[src/rtl/vga_pkg.sv]
// Shared 640x480 timing constants, lock-state encoding and checksum step for the VGA receiver.
package vga_pkg;

    localparam int VGA_H_VISIBLE = 640;
    localparam int VGA_H_FRONT   = 16;
    localparam int VGA_H_SYNC    = 96;
    localparam int VGA_H_BACK    = 48;
    localparam int VGA_V_VISIBLE = 480;
    localparam int VGA_V_FRONT   = 10;
    localparam int VGA_V_SYNC    = 2;
    localparam int VGA_V_BACK    = 33;

    localparam int WHOLE_LINE  = VGA_H_VISIBLE + VGA_H_FRONT + VGA_H_SYNC + VGA_H_BACK;
    localparam int WHOLE_FRAME = VGA_V_VISIBLE + VGA_V_FRONT + VGA_V_SYNC + VGA_V_BACK;

    // Wide enough for twice the longest period plus one saturation step.
    localparam int CNT_W = 12;

    typedef enum logic [1:0] {
        SEARCH,
        TRACK,
        LOCKED
    } lock_state_t;

    function automatic logic [15:0] cs_step(input logic [15:0] cs, input logic [11:0] rgb);
        return {cs[14:0], cs[15]} ^ {4'b0000, rgb};
    endfunction

endpackage

[src/rtl/sync_edge_meter.sv]
// Falling-edge detector with period, low-width and timeout measurement counted in enable ticks.
module sync_edge_meter
    import vga_pkg::*;
#(
    parameter int LIMIT = 2 * WHOLE_LINE
) (
    input  logic             clk,
    input  logic             rst,
    input  logic             sig_staged,
    input  logic             sig_in,
    input  logic             en,
    output logic             fall,
    output logic [CNT_W-1:0] period,
    output logic [CNT_W-1:0] width,
    output logic             timeout
);

    logic [CNT_W-1:0] period_reg;
    logic [CNT_W-1:0] width_cnt_reg;
    logic [CNT_W-1:0] width_reg;
    logic             rise;
    logic [CNT_W-1:0] en_tick;

    assign fall    = sig_staged & ~sig_in;
    assign rise    = ~sig_staged & sig_in;
    assign en_tick = {{(CNT_W-1){1'b0}}, en};
    assign period  = period_reg;
    assign width   = width_reg;
    // One pulse per stall: the counter steps past LIMIT once and then holds.
    assign timeout = ~fall & en & (period_reg == CNT_W'(LIMIT));

    always_ff @(posedge clk) begin
        if (rst) begin
            period_reg    <= '0;
            width_cnt_reg <= '0;
            width_reg     <= '0;
        end else begin
            if (fall) begin
                period_reg    <= en_tick;
                width_cnt_reg <= en_tick;
            end else begin
                if (en && (period_reg <= CNT_W'(LIMIT)))
                    period_reg <= period_reg + 1'b1;
                if (en && !sig_in)
                    width_cnt_reg <= width_cnt_reg + 1'b1;
            end
            if (rise)
                width_reg <= width_cnt_reg;
        end
    end

endmodule

[src/rtl/vga_timing_receiver.sv]
// VGA sink: stages sync/colour, recovers x/y, checks line/frame timing and tracks lock.
// Optional frame checksum is built only when FRAME_CHECKSUM_EN is defined.
module vga_timing_receiver
    import vga_pkg::*;
#(
    parameter int H_VISIBLE = VGA_H_VISIBLE,
    parameter int H_FRONT   = VGA_H_FRONT,
    parameter int H_SYNC    = VGA_H_SYNC,
    parameter int H_BACK    = VGA_H_BACK,
    parameter int V_VISIBLE = VGA_V_VISIBLE,
    parameter int V_FRONT   = VGA_V_FRONT,
    parameter int V_SYNC    = VGA_V_SYNC,
    parameter int V_BACK    = VGA_V_BACK
) (
    input  logic        clk,
    input  logic        rst,
    input  logic        hsync,
    input  logic        vsync,
    input  logic [3:0]  r_in,
    input  logic [3:0]  g_in,
    input  logic [3:0]  b_in,
    output logic [9:0]  position_x,
    output logic [8:0]  position_y,
    output logic        visible,
    output logic [3:0]  r_out,
    output logic [3:0]  g_out,
    output logic [3:0]  b_out,
    output logic        locked,
    output logic [15:0] frame_count,
    output logic [7:0]  error_count,
    output logic [15:0] frame_checksum,
    output logic        checksum_valid
);

    localparam int LINE_LEN  = H_VISIBLE + H_FRONT + H_SYNC + H_BACK;
    localparam int FRAME_LEN = V_VISIBLE + V_FRONT + V_SYNC + V_BACK;

    logic             hs_reg, vs_reg;
    logic [11:0]      rgb_reg;
    logic [9:0]       x_reg, x_next;
    logic [9:0]       y_reg, y_next;
    logic             x_wrap;
    lock_state_t      state_reg, state_next;
    logic             lines_ok_reg, lines_ok_next;
    logic [15:0]      frame_count_reg;
    logic [7:0]       error_count_reg;
    logic             hfall, vfall, h_timeout, v_timeout;
    logic [CNT_W-1:0] h_period, h_width, v_period, v_width;
    logic             line_good, frame_good, bad_line, bad_frame, timeout, err_event;

    sync_edge_meter #(.LIMIT(2 * LINE_LEN)) u_hmeter (
        .clk        (clk),
        .rst        (rst),
        .sig_staged (hs_reg),
        .sig_in     (hsync),
        .en         (1'b1),
        .fall       (hfall),
        .period     (h_period),
        .width      (h_width),
        .timeout    (h_timeout)
    );

    sync_edge_meter #(.LIMIT(2 * FRAME_LEN)) u_vmeter (
        .clk        (clk),
        .rst        (rst),
        .sig_staged (vs_reg),
        .sig_in     (vsync),
        .en         (x_wrap),
        .fall       (vfall),
        .period     (v_period),
        .width      (v_width),
        .timeout    (v_timeout)
    );

    assign line_good  = (h_period == CNT_W'(LINE_LEN)) && (h_width == CNT_W'(H_SYNC));
    assign frame_good = (v_period == CNT_W'(FRAME_LEN)) && (v_width == CNT_W'(V_SYNC));
    assign bad_line   = hfall & ~line_good;
    assign bad_frame  = vfall & ~frame_good;
    assign timeout    = h_timeout | v_timeout;

    // Position of the staged sample; a sync fall re-anchors the counter.
    always_comb begin
        x_wrap = 1'b0;
        x_next = x_reg + 10'd1;
        y_next = y_reg;
        if (hfall) begin
            x_next = 10'(H_VISIBLE + H_FRONT);
        end else if (x_reg == 10'(LINE_LEN - 1)) begin
            x_next = '0;
            x_wrap = 1'b1;
        end
        if (vfall)
            y_next = 10'(V_VISIBLE + V_FRONT);
        else if (x_wrap)
            y_next = (y_reg == 10'(FRAME_LEN - 1)) ? '0 : y_reg + 10'd1;
    end

    always_comb begin
        state_next    = state_reg;
        lines_ok_next = lines_ok_reg;
        err_event     = 1'b0;
        if (vfall)
            lines_ok_next = 1'b1;
        else if (bad_line)
            lines_ok_next = 1'b0;
        case (state_reg)
            SEARCH: begin
                if (vfall)
                    state_next = TRACK;
            end
            TRACK: begin
                if (timeout)
                    state_next = SEARCH;
                else if (vfall && lines_ok_reg && !bad_line && frame_good)
                    state_next = LOCKED;
            end
            LOCKED: begin
                if (bad_line || bad_frame || timeout) begin
                    state_next = SEARCH;
                    err_event  = 1'b1;
                end
            end
            default: state_next = SEARCH;
        endcase
    end

    always_ff @(posedge clk) begin
        if (rst) begin
            hs_reg          <= 1'b1;
            vs_reg          <= 1'b1;
            rgb_reg         <= '0;
            x_reg           <= '0;
            y_reg           <= '0;
            state_reg       <= SEARCH;
            lines_ok_reg    <= 1'b0;
            frame_count_reg <= '0;
            error_count_reg <= '0;
        end else begin
            hs_reg       <= hsync;
            vs_reg       <= vsync;
            rgb_reg      <= {r_in, g_in, b_in};
            x_reg        <= x_next;
            y_reg        <= y_next;
            state_reg    <= state_next;
            lines_ok_reg <= lines_ok_next;
            if (vfall && state_reg == LOCKED)
                frame_count_reg <= frame_count_reg + 16'd1;
            if (err_event && error_count_reg != 8'hFF)
                error_count_reg <= error_count_reg + 8'd1;
        end
    end

    assign locked      = (state_reg == LOCKED);
    assign visible     = locked && (x_reg < 10'(H_VISIBLE)) && (y_reg < 10'(V_VISIBLE));
    assign position_x  = x_reg;
    assign position_y  = y_reg[8:0];
    assign r_out       = visible ? rgb_reg[11:8] : 4'd0;
    assign g_out       = visible ? rgb_reg[7:4]  : 4'd0;
    assign b_out       = visible ? rgb_reg[3:0]  : 4'd0;
    assign frame_count = frame_count_reg;
    assign error_count = error_count_reg;

`ifdef FRAME_CHECKSUM_EN
    logic [15:0] cs_reg;
    logic [15:0] frame_checksum_reg;
    logic        checksum_valid_reg;

    // The first visible pixel of a frame restarts the running sum from zero.
    always_ff @(posedge clk) begin
        if (rst) begin
            cs_reg             <= '0;
            frame_checksum_reg <= '0;
            checksum_valid_reg <= 1'b0;
        end else begin
            checksum_valid_reg <= 1'b0;
            if (visible)
                cs_reg <= cs_step((x_reg == '0 && y_reg == '0) ? 16'h0000 : cs_reg, rgb_reg);
            if (locked && x_reg == '0 && y_reg == 10'(V_VISIBLE)) begin
                frame_checksum_reg <= cs_reg;
                checksum_valid_reg <= 1'b1;
            end
        end
    end

    assign frame_checksum = frame_checksum_reg;
    assign checksum_valid = checksum_valid_reg;
`else
    assign frame_checksum = '0;
    assign checksum_valid = 1'b0;
`endif

endmodule

[config.mk]
export PLATFORM = ihp-sg13g2
export DESIGN_NAME = vga_timing_receiver
export DESIGN_NICKNAME = d
export VERILOG_FILES = /design/src/rtl/vga_pkg.sv /design/src/rtl/sync_edge_meter.sv /design/src/rtl/vga_timing_receiver.sv
export SDC_FILE = /design/constraint.sdc
export NUM_CORES = 1
export LEC_CHECK = 0
export BUFFER_PORTS_ARGS = -buffer_cell sg13g2_buf_4
export CORE_ASPECT_RATIO = 2
export CORE_MARGIN = 20
export CORE_UTILIZATION = 43
export CTS_CLUSTER_SIZE = 5
export DETAILED_ROUTE_END_ITERATION = 10
export SYNTH_ARGS = -nofsm -noshare
export SYNTH_HDL_FRONTEND = slang
export SYNTH_SLANG_ARGS = --single-unit
[constraint.sdc]
create_clock -name clk -period 1.88 [get_ports clk]
set_clock_uncertainty 0.05 [all_clocks]
set_input_delay 0.376 -clock clk [delete_from_list [all_inputs] [get_ports clk]]
set_output_delay 0.376 -clock clk [all_outputs]
set_load 0.02 [all_outputs]
[ihp-sg13g2_excerpts/config.mk]
# Excerpt of ihp-sg13g2/config.mk
# A value set with ?= is a default, which the design's own settings replace.
export DONT_USE_CELLS += \
sg13g2_lgcp_1 \
sg13g2_sighold \
sg13g2_slgcp_1 \
sg13g2_dfrbp_2
export IO_PLACER_V ?= Metal2
export IO_PLACER_H ?= Metal3
export CORE_MARGIN ?= 17.5
export PLACE_DENSITY ?= 0.65
export MIN_ROUTING_LAYER    ?= Metal2
export MAX_ROUTING_LAYER    ?= Metal5
[ihp-sg13g2_excerpts/tech.lef]
# Excerpt of ihp-sg13g2/lef/sg13g2_tech.lef
LAYER Metal1
  TYPE ROUTING ;
  DIRECTION HORIZONTAL ;
  PITCH 0.42 ;
  WIDTH 0.16 ;
END Metal1
LAYER Metal2
  TYPE ROUTING ;
  DIRECTION VERTICAL ;
  PITCH 0.48 ;
  WIDTH 0.20 ;
END Metal2
LAYER Metal3
  TYPE ROUTING ;
  DIRECTION HORIZONTAL ;
  PITCH 0.42 ;
  WIDTH 0.20 ;
END Metal3
LAYER Metal4
  TYPE ROUTING ;
  DIRECTION VERTICAL ;
  PITCH 0.48 ;
  WIDTH 0.20 ;
END Metal4
LAYER Metal5
  TYPE ROUTING ;
  DIRECTION HORIZONTAL ;
  PITCH 0.42 ;
  WIDTH 0.20 ;
END Metal5
# Excerpt of ihp-sg13g2/lef/sg13g2_stdcell.lef
SITE CoreSite
  CLASS CORE ;
  SIZE 0.48 BY 3.78 ;
END CoreSite
[ihp-sg13g2_excerpts/setRC.tcl]
# Excerpt of ihp-sg13g2/setRC.tcl
# Resistance in kohm and capacitance in pF, per um of wire. Final timing uses extracted values instead.
set_layer_rc -layer Metal2 -resistance 2.53519E-03 -capacitance 1.69121E-04
set_layer_rc -layer Metal3 -resistance 1.54329E-03 -capacitance 1.82832E-04
set_layer_rc -layer Metal4 -resistance 6.31424E-04 -capacitance 1.66454E-04
set_layer_rc -layer Metal5 -resistance 6.84051E-04 -capacitance 8.57431E-05
set_wire_rc -signal -resistance 2.07259E-03 -capacitance 1.73072E-04
set_wire_rc -clock -resistance 2.48603E-03 -capacitance 1.44812E-04
[ihp-sg13g2_excerpts/cells.lib]
/* Excerpt of the cell library that the flow read, with its values unchanged. It holds, for a
   selection of cell families, the type with the most instances after synthesis. Some cells of the
   worst setup path after layout are included. Some of that path's arcs have their delay table, with
   only the index points near the path's slews and loads. Of an arc's conditions, only those that
   set its delay on the path are kept. The other tables are samples, cut to their first index
   points. Other cells, attributes and tables are omitted. */
/* ihp-sg13g2/lib/sg13g2_stdcell_typ_1p20V_25C.lib */
library (sg13g2_stdcell_typ_1p20V_25C) {
  delay_model : table_lookup;
  capacitive_load_unit (1,pf);
  leakage_power_unit : "1pW";
  time_unit : "1ns";
  voltage_unit : "1V";
  nom_temperature : 25;
  nom_voltage : 1.2;
  operating_conditions (sg13g2_stdcell_typ_1p20V_25C) {
    process : 1;
    temperature : 25;
    voltage : 1.2;
  }
  power_lut_template (POWER_7x7ds1) {
    variable_1 : input_transition_time;
    variable_2 : total_output_net_capacitance;
  }
  lu_table_template (TIMING_DELAY_7x7ds1) {
    variable_1 : input_net_transition;
    variable_2 : total_output_net_capacitance;
  }
  power_lut_template (passive_POWER_7x1ds1) {
    variable_1 : input_transition_time;
  }
  cell (sg13g2_a21oi_1) {
    area : 9.072;
    cell_leakage_power : 114.477;
    pin (Y) {
      direction : "output";
      function : "!((A1*A2)+B1)";
      max_capacitance : 0.3;
      timing () {
        related_pin : "A2";
        timing_sense : negative_unate;
        timing_type : combinational;
        cell_rise (TIMING_DELAY_7x7ds1) {
          index_1 ("0.0186, 0.0966");
          index_2 ("0.001, 0.0234");
          values ( \
            "0.0549455, 0.186451", \
            "0.0831245, 0.219637" \
          );
        }
      }
    }
    pin (A1) {
      direction : "input";
      capacitance : 0.00301392;
    }
    pin (A2) {
      direction : "input";
      capacitance : 0.00304949;
    }
    pin (B1) {
      direction : "input";
      capacitance : 0.00287829;
    }
  }
  cell (sg13g2_buf_1) {
    area : 7.2576;
    pin (X) {
      direction : "output";
      function : "A";
      max_capacitance : 0.3;
      timing () {
        related_pin : "A";
        timing_sense : positive_unate;
        timing_type : combinational;
        cell_fall (TIMING_DELAY_7x7ds1) {
          index_1 ("0.0186, 0.0966, 0.174");
          index_2 ("0.001, 0.0234");
          values ( \
            "0.0526983, 0.107891", \
            "0.0854813, 0.142136", \
            "0.105421, 0.163464" \
          );
        }
      }
    }
    pin (A) {
      direction : "input";
      capacitance : 0.00226339;
    }
  }
  cell (sg13g2_dfrbpq_1) {
    area : 48.9888;
    cell_leakage_power : 510.516;
    pin (Q) {
      direction : "output";
      function : "IQ";
      max_capacitance : 0.3;
      timing () {
        related_pin : "CLK";
        timing_sense : non_unate;
        timing_type : rising_edge;
        cell_fall (TIMING_DELAY_7x7ds1) {
          index_1 ("0.0186, 0.0966");
          index_2 ("0.0234, 0.039");
          values ( \
            "0.209118, 0.243731", \
            "0.246853, 0.281603" \
          );
        }
      }
    }
    pin (CLK) {
      direction : "input";
      capacitance : 0.00276968;
      internal_power () {
        rise_power (passive_POWER_7x1ds1) {
          index_1 ("0.0186, 0.0966, 0.174");
          values ( \
            "0.0110468, 0.0106605, 0.0106869" \
          );
        }
      }
    }
    pin (D) {
      direction : "input";
      capacitance : 0.00141962;
    }
    pin (RESET_B) {
      direction : "input";
      capacitance : 0.00508666;
    }
    ff (IQ,IQN) {
      clear : "RESET_B'";
      clocked_on : "CLK";
      next_state : "D";
    }
  }
  cell (sg13g2_mux2_1) {
    area : 18.144;
    pin (X) {
      direction : "output";
      function : "(!S*A0)+(S*A1)";
      max_capacitance : 0.3;
      timing () {
        related_pin : "S";
        timing_sense : negative_unate;
        timing_type : combinational;
        when : "(A0 * !A1)";
        cell_fall (TIMING_DELAY_7x7ds1) {
          index_1 ("0.0186, 0.0966");
          index_2 ("0.001, 0.0234, 0.039");
          values ( \
            "0.138607, 0.204684, 0.240811", \
            "0.171992, 0.237997, 0.274246" \
          );
        }
      }
    }
    pin (A0) {
      direction : "input";
      capacitance : 0.00278055;
    }
    pin (A1) {
      direction : "input";
      capacitance : 0.00288461;
    }
    pin (S) {
      direction : "input";
      capacitance : 0.00505031;
    }
  }
  cell (sg13g2_nand2_1) {
    area : 7.2576;
    cell_leakage_power : 81.2456;
    pin (Y) {
      direction : "output";
      function : "!(A*B)";
      max_capacitance : 0.3;
      internal_power () {
        related_pin : "B";
        rise_power (POWER_7x7ds1) {
          index_1 ("0.0186, 0.0966");
          index_2 ("0.001, 0.0234");
          values ( \
            "0.00191815, 0.00206323", \
            "0.00176814, 0.00192937" \
          );
        }
      }
    }
    pin (A) {
      direction : "input";
      capacitance : 0.00288593;
    }
    pin (B) {
      direction : "input";
      capacitance : 0.00297812;
    }
  }
  cell (sg13g2_nand4_1) {
    area : 10.8864;
    pin (Y) {
      direction : "output";
      function : "!(A*B*C*D)";
      max_capacitance : 0.3;
      timing () {
        related_pin : "C";
        timing_sense : negative_unate;
        timing_type : combinational;
        cell_fall (TIMING_DELAY_7x7ds1) {
          index_1 ("0.174, 0.3294, 0.6408");
          index_2 ("0.001, 0.0234");
          values ( \
            "0.122763, 0.31317", \
            "0.149237, 0.359991", \
            "0.184844, 0.43981" \
          );
        }
      }
    }
    pin (A) {
      direction : "input";
      capacitance : 0.00287103;
    }
    pin (B) {
      direction : "input";
      capacitance : 0.00301034;
    }
    pin (C) {
      direction : "input";
      capacitance : 0.00302907;
    }
    pin (D) {
      direction : "input";
      capacitance : 0.00299934;
    }
  }
  cell (sg13g2_nor2_1) {
    area : 7.2576;
    cell_leakage_power : 82.9235;
    pin (Y) {
      direction : "output";
      function : "!(A+B)";
      max_capacitance : 0.3;
    }
    pin (A) {
      direction : "input";
      capacitance : 0.00304068;
    }
    pin (B) {
      direction : "input";
      capacitance : 0.00291906;
    }
  }
  cell (sg13g2_nor2_2) {
    area : 10.8864;
    pin (Y) {
      direction : "output";
      function : "!(A+B)";
      max_capacitance : 0.3;
      timing () {
        related_pin : "B";
        timing_sense : negative_unate;
        timing_type : combinational;
        cell_rise (TIMING_DELAY_7x7ds1) {
          index_1 ("0.0966, 0.174, 0.3294");
          index_2 ("0.001, 0.0234");
          values ( \
            "0.0515849, 0.133242", \
            "0.062146, 0.161613", \
            "0.0767924, 0.204997" \
          );
        }
      }
    }
    pin (A) {
      direction : "input";
      capacitance : 0.00580332;
    }
    pin (B) {
      direction : "input";
      capacitance : 0.00560432;
    }
  }
  cell (sg13g2_nor3_1) {
    area : 9.072;
    pin (Y) {
      direction : "output";
      function : "!(A+B+C)";
      max_capacitance : 0.3;
      timing () {
        related_pin : "A";
        timing_sense : negative_unate;
        timing_type : combinational;
        cell_rise (TIMING_DELAY_7x7ds1) {
          index_1 ("0.0186, 0.0966");
          index_2 ("0.001, 0.0234");
          values ( \
            "0.0767666, 0.275602", \
            "0.10234, 0.302984" \
          );
        }
      }
    }
    pin (A) {
      direction : "input";
      capacitance : 0.00301098;
    }
    pin (B) {
      direction : "input";
      capacitance : 0.00302226;
    }
    pin (C) {
      direction : "input";
      capacitance : 0.00289876;
    }
  }
}
Yosys cells after proc, flatten, opt, wreduce, memory -nomap -nowiden
Index checks and enable logic that the tools add are counted.
- flip-flop bits (word level): 133
- bits in latches: 0
- RAM bits: 0
- memory bits (read-only): 0
- output and inout bits: 74
- word-level logic and storage cells: 118
- memories: 0
- add/subtract/negate cells: 8
- $mul: 0
- div/mod/pow operators: 0
- magnitude comparators: 4
- eq/ne operators: 15
- shift-type cells: 0
- multiplexer cells: 27
- bitwise gates (word level): 18
- reductions and logical operators: 25
- operators with widths (cell ; count):
    adder 12 x 1 -> 12 bit (second input constant) ; 4
    two-way mux 10 bit ; 3
    == test 12 x 10 -> 1 bit (second input constant) ; 2
    == test 12 x 11 -> 1 bit (second input constant) ; 2
    less-or-equal comparator 12 x 11 -> 1 bit (second input constant) ; 2
    adder 10 x 1 -> 10 bit (second input constant) ; 2
    == test 10 bit (second input constant) ; 2
    two-way mux 9 bit ; 2
    adder 16 x 1 -> 16 bit (second input constant) ; 1
    two-way mux 1 bit ; 14
    == test 12 x 2 -> 1 bit (second input constant) ; 1
    == test 12 x 7 -> 1 bit (second input constant) ; 1
    two-way mux 4 bit ; 3
    logical AND 1 bit ; 11
    less-than comparator 10 bit (second input constant) ; 1
    less-than comparator 10 x 9 -> 1 bit (second input constant) ; 1
    nonzero test 2 bit ; 5
    AND 1 bit ; 9
    adder 8 x 1 -> 8 bit (second input constant) ; 1
    two-way mux 2 bit ; 4
    != test 8 bit (second input constant) ; 1
    NOT 1 bit ; 8
    != test 2 x 1 -> 1 bit (second input constant) ; 3
    case mux 2 bit (3 select lines) ; 1
    other kinds (10) ; 13

Longest topological paths before layout
- depth in word-level cells: 10
- mapped depth: 9
- depth with buffers taken out: 7

Modules after synthesis
Synthesis repeated with hierarchy kept, for this count alone.
- cell total of the unflattened synthesis: 743
- area total of the unflattened synthesis: 12297.9 um^2
- by module, submodules not included (module ; instances ; cells each ; area each (um^2) ; sequential area each (um^2)):
    vga_timing_receiver ; 1 ; 344 ; 5677.2 ; 2988.3
    sync_edge_meter (u_vmeter) ; 1 ; 207 ; 3391.0 ; 1763.6
    sync_edge_meter (u_hmeter) ; 1 ; 192 ; 3229.6 ; 1763.6

Least setup slack after synthesis
OpenSTA, ideal clock, no wires.
- path type: reg2reg
- start point: reg x_reg[0] (netlist: position_x[0])
- end point: reg u_vmeter.width_cnt_reg[10]
- setup time: 125 ps
- data arrival time: 1403 ps
- slack: 302 ps
- stages on the path, launching flop included: 8
- cell sequence: dfrbpq_1 and4_1 buf_8 nand4_1 nor4_2 nand4_1 or3_1 a21oi_2
- cells in the longest elaborated chain, start to end: 4
- ends and longest elaborated chain (what ; line ; source):
    start, declared ; vga_timing_receiver.sv:40 ; logic [9:0] x_reg, x_next;
    start signal, assigned ; vga_timing_receiver.sv:142 ; x_reg <= x_next;
    == test 10 bit ; vga_timing_receiver.sv:88 ; end else if (x_reg == 10'(LINE_LEN - 1)) begin
    two-way mux 1 bit ; vga_timing_receiver.sv:88 ;
    two-way mux 1 bit ; vga_timing_receiver.sv:86 ; if (hfall) begin
    logical AND 1 bit ; sync_edge_meter.sv:44 ; if (en && !sig_in)
    end signal, assigned ; sync_edge_meter.sv:40 ; width_cnt_reg <= en_tick;
    end signal, assigned ; sync_edge_meter.sv:45 ; width_cnt_reg <= width_cnt_reg + 1'b1;
    end, declared ; sync_edge_meter.sv:19 ; logic [CNT_W-1:0] width_cnt_reg;
No other way between the ends.
A chain may end at the register's enable or synchronous reset.

Final worst setup path
- start point: reg x_reg[5] (netlist: position_x[5])
- end point: reg error_count_reg[4] (netlist: error_count[4])
- cells in the longest elaborated chain, start to end: 10
- ends and longest elaborated chain (what ; line ; source):
    == test 10 bit ; vga_timing_receiver.sv:88 ;
    two-way mux 1 bit ; vga_timing_receiver.sv:88 ;
    two-way mux 1 bit ; vga_timing_receiver.sv:86 ;
    AND 1 bit (2 in a row) ; sync_edge_meter.sv:30 ; assign timeout = ~fall & en & (period_reg == CNT_W'(LIMIT));
    OR 1 bit ; vga_timing_receiver.sv:79 ; assign timeout = h_timeout | v_timeout;
    logical OR 1 bit ; vga_timing_receiver.sv:118 ; if (bad_line || bad_frame || timeout) begin
    two-way mux 1 bit ; vga_timing_receiver.sv:118 ;
    two-way mux 1 bit ; vga_timing_receiver.sv:106 ; case (state_reg)
    logical AND 1 bit ; vga_timing_receiver.sv:148 ; if (err_event && error_count_reg != 8'hFF)
    end signal, assigned ; vga_timing_receiver.sv:149 ; error_count_reg <= error_count_reg + 8'd1;
    end, declared ; vga_timing_receiver.sv:46 ; logic [7:0] error_count_reg;
No other way between the ends.

Use of the excerpt's cells after synthesis
- instances and area (cell type ; count ; area (um^2)):
    dfrbpq_1 ; 133 ; 6515.5
    nand2_1 ; 86 ; 624.2
    nor2_1 ; 77 ; 558.8
    a21oi_1 ; 59 ; 535.2
    buf_1 ; 59 ; 428.2
    nand4_1 ; 26 ; 283.0
    nor3_1 ; 11 ; 99.8
    mux2_1 ; 5 ; 90.7
    nor2_2 ; 1 ; 10.9
    types not in the excerpt (28) ; 277 ; 3051.7
    all cells ; 734 ; 12198.1

Slew, load and delay along the final worst setup path
Extracted parasitics: loads include the wires, and delays are computed at the effective capacitance, not at the whole load.
- path type: reg2reg
- clock arrival at the launching flip-flop: 0.3660 ns
- arc by arc (cell type ; pins ; edges ; input wire delay (ns) ; slew at the input (ns) ; fanout ; load capacitance (pF) ; cell delay (ns)):
    dfrbpq_1 ; CLK to Q ; rise to fall ; 0.0000 ; 0.0220 ; 6 ; 0.0291 ; 0.2233
    nor3_1 ; A to Y ; fall to rise ; 0.0004 ; 0.0949 ; 2 ; 0.0173 ; 0.2473
    nand4_1 ; C to Y ; rise to fall ; 0.0002 ; 0.2474 ; 2 ; 0.0173 ; 0.2806
    nor2_2 ; B to Y ; fall to rise ; 0.0004 ; 0.2313 ; 3 ; 0.0232 ; 0.1763
    a221oi_1 ; B2 to Y ; rise to fall ; 0.0002 ; 0.1448 ; 1 ; 0.0042 ; 0.1083
    buf_2 ; A to X ; fall to fall ; 0.0000 ; 0.0994 ; 7 ; 0.0299 ; 0.1375
    buf_1 ; A to X ; fall to fall ; 0.0006 ; 0.0591 ; 4 ; 0.0165 ; 0.1082
    a21oi_1 ; A2 to Y ; fall to rise ; 0.0002 ; 0.0598 ; 1 ; 0.0075 ; 0.1090
    mux2_1 ; S to X ; rise to fall ; 0.0001 ; 0.0928 ; 1 ; 0.0022 ; 0.1740
- data arrival time: 1.9326 ns
- required time: 2.0758 ns
- slack: 0.1432 ns

==> summary.md <==
| Metric | Value |
|---|---|
| Reg2reg setup slack | `0.14 ns` |
| Total power | `7.68 mW` |
| RSZ-0062 raised after global routing | `no` |
| CTS Buf Count | `49` |
| Post-route clock period utilization | `0.924` |
| Post-synthesis xor/xnor area fraction | `0.0714` |
| ANT nets after route | `0` |
| Row Count | `62` |
| Post-Syn Instances | `734` |
| Pin count of the biggest net entering global routing | `17` |
| Max VDD drop | `9.43 mV` |
| Initial core utilization | `0.439` |
| Most used DFF post-synth | `dfrbpq_1` |
| Distinct cells, synth | `37` |
| Die height | `278 um` |
| Clock insertion delay at the later pin of the skew report | `0.37 ns` |
| Area growth syn-to-layout | `28.1%` |
| Yosys warning total | `1` |
| Die width | `159 um` |
| Core area | `27800 um^2` |
| Fraction of layout cells with a size suffix above 1 | `0.140` |
| Wirelength, routed | `22200 um` |
| Kind of critical path | `reg2reg` |
| Static leakage | `842 nW` |
| Status | `complete, but fails checks` |
| Max reg flops | `16` |
| Fmax | `576 MHz` |
| Most frequent cells in the layout | `dfrbpq_1 (133), tiehi (133), nand2_1 (86)` |
| Detailed-placement wirelength estimate | `17200 um` |
| Via count | `5189` |
| Netlist Area Pre-Place | `12200 um^2` |
| Post-synthesis compound-gate area fraction | `0.0689` |
| GRT Overall Usage | `0.0702` |
| TritonRoute pass-1 iters | `4` |
| Main combinational cell family by area after synthesis | `simple AND/OR/NAND/NOR gates` |
| Clk sinks | `133` |
| Post-Syn Area per Cell | `16.6 um^2` |
| Number of port buffers | `72` |
| Core Util, Final | `0.562` |
| Initial antenna violation count | `0` |
| Post-synthesis register bit count | `133` |
| Worst path arrival time | `1.93 ns` |
| First-pass GRT wire length | `35000 um` |
| Simple-Gate Fraction of Synth Area | `0.257` |
| Clock transition at the registers of the reported paths | `0.03 ns` |
| Final hold vios | `0` |
| CTS tree | `done` |
| Max-slew violation count | `0` |
| DIE AREA | `44300 um^2` |
| Nets@finish | `1001` |
| Power Density | `491 nW/um^2` |
| Taps Inserted | `0` |
| Pin slew with the least headroom to its limit | `0.337 ns` |
| Clk buf depth | `3` |
| Drt drc | `0` |
| Root Buffer | `buf_8` |
| Number of global-route vias before repair | `5205` |
| Final RePlAce weighted congestion | `0.518` |
| Vias/cell | `5.25` |
| Startpoint types | `flop` |
| Crit path max fanout | `7` |
| HP Class | `in2reg` |
| Grt total ovfl | `0` |
| Mux cell area share after synthesis | `0.00744` |
| Ant diodes | `0` |
| Tmin final | `1.74 ns` |
| H-tree depth | `5` |
| Endpoints failing setup | `0` |
| DRT iter0 DRCs | `206` |
| Max Cap Viol | `0` |
| Sequential area share after synthesis | `0.534` |
| Max transition margin | `0.866` |
| Wire per inst | `22.4 um` |
| Failing checks | `fanout limit` |
| # IOs | `90` |
| CP endpoint kind | `flop` |
| Max-fanout violation count | `1` |
| Worst Path Required | `2.08 ns` |
| Fin Setup TNS | `0 ns` |
## stage by stage
| step | worst slack (ns) | instances | hold WS, ns | cell area, um^2 |
|---|---|---|---|---|
| after floorplan | 0.302 | 882 | 0.216 | 13300 |
| after global placement | 0.149 | 933 | 0.229 | 14100 |
| after detailed placement | 0.139 | 933 | 0.236 | 14100 |
| after CTS | 0.0592 | 988 | 0.0819 | 15600 |
| after global routing | 0.0130 | 988 | 0.0693 | 15600 |
| final | 0.143 | 988 | 0.107 | 15600 |
## synthesized netlist by cell type (all sizes together) (2+ instances only)
cell	n	share of area
xnor2	30	0.036
nand3b	2	0.0021
nand3	27	0.020
a21oi	60	0.045
inv	22	0.0098
nor2	78	0.047
nand4	26	0.023
mux2	5	0.0074
o21ai	15	0.011
and2	30	0.022
nor2b	34	0.026
a21o	7	0.0073
dfrbpq	133	0.53
buf	70	0.050
xor2	30	0.036
nor3	12	0.0095
and4	7	0.0083
nand2b	16	0.012
a22oi	2	0.0018
and3	3	0.0031
or3	8	0.0085
nor4	17	0.017
a221oi	3	0.0036
or2	8	0.0059
nand2	86	0.051
## what timing repair did
| item | in CTS | in global routing |
|---|---|---|
| pin swaps | 1 | 1 |
| hold buffers | 0 | 0 |
| setup buffers | 1 | 0 |
| setup endpoints to repair | 12 | 12 |
| gates resized for setup | 2 | 3 |
## critical path, cell delays in order (launching register included)
cell and delay, ns:
dfrbpq_1 0.22, nor3_1 0.25, nand4_1 0.28, nor2_2 0.18, a221oi_1 0.11, buf_2 0.14
buf_1 0.11, a21oi_1 0.11, mux2_1 0.17
## report_power, final
group | switching [mW] | internal [mW] | total [mW]
combinational | 0.139 | 0.0766 | 0.216
clock | 1.04 | 2.53 | 3.56
sequential | 0.0217 | 3.88 | 3.90
## cells by family (layout without fill, tap and decap cells)
kind of cell           Yosys count  after routing
AO/OA/AOI/OAI                   87             87
XOR/XNOR                        60             60
buffers and inverters           92            198
flip-flops                     133            133
multiplexers                     5              5
other                            2            150
AND/OR/NAND/NOR                355            355
## cell type report
type | instances | area [um^2]
clock buffers | 49 | 1500
clock inverters | 5 | 27.2
fillers | 1552 | 12200
inverters | 22 | 125
multi-input cells | 507 | 4940
flip-flops and latches | 133 | 6520
tie cells | 150 | 1090
repair buffers | 122 | 1420
## path summary, 6_finish.rpt
kind	startpoint	end	cells after the start
hold / removal	b_in[3]	rgb_reg[3]	2
hold reg to reg	u_hmeter.width[1]	u_hmeter.width[1]	2
setup reg to reg	position_x[5]	error_count[4]	8
setup / recovery	position_x[5]	error_count[4]	8
## per-layer routing
metal,share of wire,up-vias,wire (um),global-route usage
Metal1,-,2883,-,-
Metal2,0.62,2177,13700,0.211
Metal3,0.32,129,7160,0.0801
Metal5,0,-,0,0
Metal4,0.057,0,1270,0.00776
No activity file was read; power rests on OpenSTA's default activity.
